File: src/rtl/victim_cache_fa.sv
// Fully-associative victim cache behind a direct-mapped L1: absorbs evicted lines and
// answers L1 miss lookups one cycle after the lookup is sampled.
module victim_cache_fa #(
    parameter int DEPTH = 8,
    parameter int PTR_W = 3,
    parameter int CNT_W = 16
) (
    input  logic             CLK,
    input  logic             RST,
    input  logic             lookupValid,
    input  logic [31:0]      lookupAddr,
    input  logic             evictValid,
    input  logic [26:0]      evictTag,
    input  logic [255:0]     evictData,
    output logic [255:0]     memDataFromVictim,
    output logic             victimHit,
    output logic             victimMiss,
    output logic [PTR_W:0]   occupancy,
    output logic [CNT_W-1:0] hitCount,
    output logic [CNT_W-1:0] missCount
);

    logic [DEPTH-1:0] r_valid;
    logic [26:0]      r_tag  [DEPTH];
    logic [255:0]     r_data [DEPTH];
    logic [PTR_W-1:0] r_rp;
    logic [PTR_W:0]   r_occ;
    logic             r_pend_vld;
    logic             r_pend_hit;
    logic [255:0]     r_pend_data;
    logic             r_hit;
    logic             r_miss;
    logic [255:0]     r_rdata;
    logic [CNT_W-1:0] r_hit_cnt;
    logic [CNT_W-1:0] r_miss_cnt;

    logic [26:0]      w_lk_tag;
    logic             w_fwd;
    logic             w_hit_any;
    logic             w_em_any;
    logic             w_free_any;
    logic             w_lk_hit;
    logic             w_do_ins;
    logic             w_adv_rp;
    logic [PTR_W-1:0] w_hit_idx;
    logic [PTR_W-1:0] w_em_idx;
    logic [PTR_W-1:0] w_free_idx;
    logic [PTR_W-1:0] w_ins_idx;
    logic [DEPTH-1:0] w_valid_nxt;
    logic [PTR_W:0]   w_occ_nxt;
    logic [255:0]     w_hit_data;

    always_comb begin
        w_lk_tag   = lookupAddr[31:5];
        w_fwd      = lookupValid && evictValid && (evictTag == w_lk_tag);
        w_hit_any  = 1'b0;
        w_hit_idx  = '0;
        w_em_any   = 1'b0;
        w_em_idx   = '0;
        w_free_any = 1'b0;
        w_free_idx = '0;
        // Descending scan so the lowest matching index is the one left standing.
        for (int i = DEPTH - 1; i >= 0; i--) begin
            if (r_valid[i] && (r_tag[i] == w_lk_tag)) begin
                w_hit_any = 1'b1;
                w_hit_idx = PTR_W'(i);
            end
            if (r_valid[i] && (r_tag[i] == evictTag)) begin
                w_em_any = 1'b1;
                w_em_idx = PTR_W'(i);
            end
            if (!r_valid[i]) begin
                w_free_any = 1'b1;
                w_free_idx = PTR_W'(i);
            end
        end

        w_lk_hit  = lookupValid && (w_fwd || w_hit_any);
        w_do_ins  = evictValid && !w_fwd;
        w_ins_idx = r_rp;
        w_adv_rp  = 1'b0;
        if (w_em_any) begin
            w_ins_idx = w_em_idx;
        end else if (lookupValid && w_hit_any) begin
            w_ins_idx = w_hit_idx;
        end else if (w_free_any) begin
            w_ins_idx = w_free_idx;
        end else begin
            w_adv_rp = w_do_ins;
        end

        // A forwarded lookup still kills any stale copy of the same tag.
        w_valid_nxt = r_valid;
        if (lookupValid && w_hit_any) w_valid_nxt[w_hit_idx] = 1'b0;
        if (w_do_ins) w_valid_nxt[w_ins_idx] = 1'b1;

        w_occ_nxt = '0;
        for (int i = 0; i < DEPTH; i++) begin
            w_occ_nxt = w_occ_nxt + {{PTR_W{1'b0}}, w_valid_nxt[i]};
        end

        w_hit_data = w_fwd ? evictData : r_data[w_hit_idx];
    end

    always_ff @(posedge CLK) begin
        if (RST) begin
            r_valid     <= '0;
            r_rp        <= '0;
            r_occ       <= '0;
            r_pend_vld  <= 1'b0;
            r_pend_hit  <= 1'b0;
            r_pend_data <= '0;
            r_hit       <= 1'b0;
            r_miss      <= 1'b0;
            r_rdata     <= '0;
            r_hit_cnt   <= '0;
            r_miss_cnt  <= '0;
        end else begin
            r_valid     <= w_valid_nxt;
            r_occ       <= w_occ_nxt;
            if (w_adv_rp) r_rp <= r_rp + PTR_W'(1);
            r_pend_vld  <= lookupValid;
            r_pend_hit  <= w_lk_hit;
            r_pend_data <= w_lk_hit ? w_hit_data : '0;
            r_hit       <= r_pend_vld && r_pend_hit;
            r_miss      <= r_pend_vld && !r_pend_hit;
            r_rdata     <= r_pend_data;
            if (r_pend_vld && r_pend_hit && !(&r_hit_cnt)) r_hit_cnt <= r_hit_cnt + CNT_W'(1);
            if (r_pend_vld && !r_pend_hit && !(&r_miss_cnt)) r_miss_cnt <= r_miss_cnt + CNT_W'(1);
        end
    end

    // Line storage carries no reset; the valid bits alone qualify it.
    always_ff @(posedge CLK) begin
        if (w_do_ins) begin
            r_tag[w_ins_idx]  <= evictTag;
            r_data[w_ins_idx] <= evictData;
        end
    end

    assign memDataFromVictim = r_rdata;
    assign victimHit         = r_hit;
    assign victimMiss        = r_miss;
    assign occupancy         = r_occ;
    assign hitCount          = r_hit_cnt;
    assign missCount         = r_miss_cnt;

endmodule
File: config.mk
export PLATFORM = asap7
export DESIGN_NAME = victim_cache_fa
export DESIGN_NICKNAME = d
export VERILOG_FILES = /design/src/rtl/victim_cache_fa.sv
export SDC_FILE = /design/constraint.sdc
export NUM_CORES = 2
export LEC_CHECK = 0
export BUFFER_PORTS_ARGS = -buffer_cell BUFx3_ASAP7_75t_R
export CORE_MARGIN = 1
export CORE_UTILIZATION = 60
export CORNER = BC
export DETAILED_ROUTE_END_ITERATION = 10
export PLACE_DENSITY_LB_ADDON = 0.25
export SETUP_SLACK_MARGIN = 20.0
export SLEW_MARGIN = 0
export SYNTH_ARGS = -nofsm -noshare
export SYNTH_HDL_FRONTEND = slang
export SYNTH_SLANG_ARGS = --single-unit
File: constraint.sdc
# times in ps, capacitances in fF
create_clock -name CLK -period 748 [get_ports CLK]
set_input_delay 0 -clock CLK [delete_from_list [all_inputs] [get_ports CLK]]
set_output_delay 0 -clock CLK [all_outputs]
set_load 10 [all_outputs]
; Word level (Yosys, flattened, before mapping)
; Memories as Yosys holds them, arrays and structs flattened.
; Cells that the tools add are included.
[word_totals]
regBits = 563
ram_bits = 2264
inputBits = 319
output_inout_bits = 294
mem_count = 2
[op_classes]
add_sub_neg = 10
n_lt_le_gt_ge = 4
n_eq_ne = 17
n_mux = 63
n_bitwise = 4
n_reduce_logical = 35
[memory_table]
columns = memory, depth, word_bits, read_ports, rd_clocked_by_memory_dff, write_ports, line_no
row1 = r_data, 8, 256, 1, 0, 1, 25  ; logic [255:0] r_data [DEPTH];
row2 = r_tag, 8, 27, 8, 0, 1, 24  ; logic [26:0] r_tag [DEPTH];
[ops]
columns = op, count
row1 = equality test 27 bit, 17
row2 = 2-to-1 mux 256 bit, 1
row3 = 2-to-1 mux 3 bit, 27
row4 = "adder 16 x 1 -> 16 bit, second input constant", 2
row5 = AND reduction 16 bit, 2
row6 = 2-to-1 mux 1 bit, 31
row7 = logical AND 1 bit, 27
row8 = adder 4 x 1 -> 4 bit, 4
row9 = 2-to-1 mux 8 bit, 2
row10 = AND 8 bit, 1
row11 = "< comparator 3 x 4 -> 1 bit, second input constant", 2
row12 = NOT 8 bit, 1
row13 = OR 8 bit, 1
row14 = demux 1 bit (select 3 bit), 2
row15 = ">= comparator 3 x 1 -> 1 bit, second input constant", 2
row16 = adder 3 x 1 -> 4 bit, 1
row17 = zero test 1 bit, 4
row18 = adder 2 x 1 -> 3 bit, 1
row19 = "adder 3 x 1 -> 3 bit, second input constant", 1
row20 = adder 1 x 1 -> 2 bit, 1
row21 = OR reduction 2 bit, 1
row22 = logical OR 1 bit, 1
row23 = NOT 1 bit, 1

; Depth between registers and ports, before layout
[logic_depth]
depth_word = 26
mapped_depth = 25
ltp_nobuf = 21

; Worst setup path before layout
; OpenSTA, ideal clock, no wires.
[synth_timing]
kind = flip-flop to flip-flop
startpoint = mem r_tag[6][12]
endpoint = reg r_occ[2] (netlist: occupancy[2])
t_arrival_ps = 593.8
required_ps = 737.7
setup_slack_ps = 144.0
path_stages_with_launch = 24
path_cell_list = DFFHQNx1 BUFx3 XNOR2x2 OR5x1 OR5x1 OA33x2 AND3x1 AOI21x1 AND3x4 OA21x2 AND3x1 BUFx3 INVx2 BUFx2 NAND2x1 FAx1 INVx1 FAx1 INVx1 FAx1 INVx1 FAx1 OR5x1 OA211x2
[synth_lines]
columns = item, line_no
row1 = start: declaration, 24
row2 = end signal: assignment, 120  ; r_occ <= w_occ_nxt;
row3 = end: declaration, 27  ; logic [PTR_W:0] r_occ;

==> results.toml <==
[cts]
clk_pin_slew_ps = 15
cts_made_buffers = 149
clock_sink_count = 2827
clockRootBuffer = "BUFx16f"
cts_tree = "done"
cts_max_path_buffers = 4
htreeDepth = 4
clk_latency_ps = 102

[floorplan]
die_area_sq_um = 3270
core_area_sq_um = 3040
fp-row-count = 204
die_w_um = 57.2
chipHeight_um = 57.2
start_util = 0.601
io_pins = 613

[power_and_ir_drop]
netSwitchingPower_mw = 3.58
vdd_drop_max_mv = 3.20
p_int_mw = 11.4
powerDensity_nw_per_um2 = 7150
combinationalPowerShare = 0.165
p_seq_frac = 0.481
power_leakage_nw = 1440
swShare = 0.239
clkPwrFrac = 0.354
p_total_mw = 15.0

[worst_setup_path]
r2r_slack_ps = 79
crit_type = "reg -> reg"
r2r_end = "occupancy[2]"
reg2reg_depth = 22
cp-end-kind = "register"
critPathRequiredTime_ps = 839
cp-start-kind = "register"
critPathArrivalTime_ps = 760
r2r_start = "r_tag[6][12]"
crit_fanout = 20

[timing]
finalHoldViolCount = 0
max_freq_mhz = 1490
slew_viol_final = 33
setup_tns_ps = 0
clock_skew_ps = 12.2
post-route-min-period_ps = 669
setup_slack_ps = 79.1
grt_setup_unrepaired = "no"
tightest_slew_ps = 340
setup_violations = 0
relSlewSlack = -0.0621
period_share = 0.894

[cells_and_area]
drive_above_1_share = 0.381
fillers = 13600
seqCellArea_sq_um = 824
final_nets = 16500
syn2layout_area_growth_pct = 14.9
final_area_sq_um = 2100
multi_input_area_sq_um = 854
diodes = 0

[routing]
vias = 138000
drt_iter0_markers = 3588
antenna_left = 0
vias_per_cell = 8.14
wl_per_cell_um = 2.82
drt-total-wl_um = 47700
drc_errors = 0
first_pass_iters = 6

[logic_synthesis]
yosysMostFrequentCell = "DFFHQNx1"
yosysTopAreaCellShare = 0.451
seq_area_frac_synth = 0.451
async_reset_ff_frac = 0
netlist_area_sq_um = 1830
synth_cells = 13800
synth_ff_type = "DFFHQNx1"
synth_fp_nets = 14100
synth.top_cells.by_area = "DFFHQNx1 (45%), AO21x1 (13%), NOR2x1 (11%)"
synth_area_per_cell_sq_um = 0.133
ys_warn_count = 1
ys_ff_latch = 2827
yosysTopAreaCell = "DFFHQNx1"
synthTopCellsByCount = "DFFHQNx1 (2827), AO21x1 (2806), NOR2x1 (2218)"
yosys.cell_types.count = 48

[global_route]
grt_pass1_wl_um = 70400
grt_max_degree = 124
track_usage = 0.168
first_global_vias = 127000
overflow = 0

[place]
dp_slack_ps = 102
gp_congestion = 0.610
place.port_buffers = 607
place_area_sq_um = 1810
hpwl_um = 25300

[worst_hold_path]
hold_start = "evictTag[6]"
min_to = "r_tag[2][6]"
hold_class = "in -> reg"
hold_depth = 6

[outcome]
outcome = "finished, violations left"
failed_checks = "max-slew violations"

[run]
maxCapViolCount = 0
placed cells by master (no fill, tap or decap), drive strengths merged, types with 7 or more instances in the layout:
master	netlist	final
NOR3	13	13
OAI22	255	255
OA22	12	12
OA222	108	108
AOI21	17	17
AND3	50	50
XOR2	55	55
OAI21	14	14
OR5	65	65
NOR2	2220	2220
OA211	658	658
AO21	2807	2807
AND5	17	17
NAND2	465	465
AND2	746	746
BUF	1356	3853
INV	796	826
CKINVDC	0	7
DFFHQN	2827	2827
AO221	28	28
AOI211	53	53
OR4	110	110
AOI22	7	7
AO22	71	71
OR3	254	254
OR2	236	236
XNOR2	189	189
OA21	288	288
AND4	25	25
sequential cells by signal (all words and copies together) (netlist names):
signal             flops
r_data              2048
memDataFromVictim    256
r_pend_data          256
r_tag                216
hitCount              16
missCount             16
r_valid                8
occupancy              4
r_rp                   3
r_pend_hit             1
r_pend_vld             1
victimHit              1
victimMiss             1
routing by layer:
layer | vias up | wire length (um) | track usage
M7 | - | 20 | 0.000856
M6 | 8 | 85 | 0.000752
M5 | 86 | 1590 | 0.0339
M4 | 1478 | 7160 | 0.0484
M3 | 11400 | 23200 | 0.350
M2 | 73900 | 15700 | 0.385
M1 | 50700 | - | -
critical path, stage by stage (launching register included):
cell,delay (ps)
DFFHQNx1,56
XNOR2x2,31
OR5x1,32
OR5x1,48
OA33x2,40
AND3x1,22
OA21x2,19
AO21x1,19
AOI21x1,23
NOR2x1,19
BUFx2,18
AND3x4,30
INVx5,10
NAND2x1,10
FAx1,44
INVx1,14
FAx1,38
INVx1,13
FAx1,18
INVx1,14
FAx1,69
OR5x1,40
OA211x2,27
stage by stage:
step           utilization  hold slack, ps  instances
2_1_floorplan            -            2.96      13800
3_3_place_gp         0.594            21.5      13800
3_5_place_dp         0.595            21.8      13800
4_1_cts              0.690           -79.6      16900
5_1_grt              0.691           -2.05      16900
6_report             0.691            6.89      16900
power by group through the flow:
stage / sequential, mW / combinational, mW / clock [mW]
2_1_floorplan: 7.34 / 1.84 / 0
3_3_place_gp: 7.39 / 1.94 / 0
3_5_place_dp: 7.40 / 1.97 / 0
4_1_cts: 7.22 / 2.42 / 5.31
5_1_grt: 7.24 / 2.56 / 5.47
6_report: 7.22 / 2.47 / 5.32
final cells by class:
class | count | share of cell area
clock inverters | 37 | 0.00255
flip-flops and latches | 2827 | 0.393
clock buffers | 225 | 0.0380
well taps | 614 | 0.00853
inverters | 796 | 0.0167
multi-input cells | 8783 | 0.407
repair buffers | 3628 | 0.134
how the worst max path moves through the flow:
stage                            start          endpoint  slack, ps  cells past startpoint
after floorplan           r_tag[6][12]      occupancy[2]        144                     23
after global placement    r_tag[6][12]  r_pend_data[235]        112                     12
after detailed placement  r_tag[6][12]      occupancy[2]        102                     21
after CTS                 r_tag[6][12]      occupancy[2]         86                     22
after global routing      r_tag[6][12]      occupancy[2]         68                     22
final                     r_tag[6][12]      occupancy[2]         79                     22
logic make-up after synthesis:
family | after synthesis | synth area share
AO/OA/AOI/OAI | 4328 | 0.240
XOR/XNOR | 244 | 0.0214
adder cells (fa/ha/maj) | 4 | 0.000447
flip-flops | 2827 | 0.451
buffers and inverters | 2152 | 0.0816
AND/OR/NAND/NOR | 4207 | 0.205
what timing repair did:
| item | 4_1_cts | 5_1_grt |
|---|---|---|
| setup buffers | 0 | 0 |
| gates resized for setup | 0 | 0 |
| endpoints found under the hold margin | 2763 | 80 |
| hold buffers | 2814 | 28 |
Power figures use the tool's default switching activity.
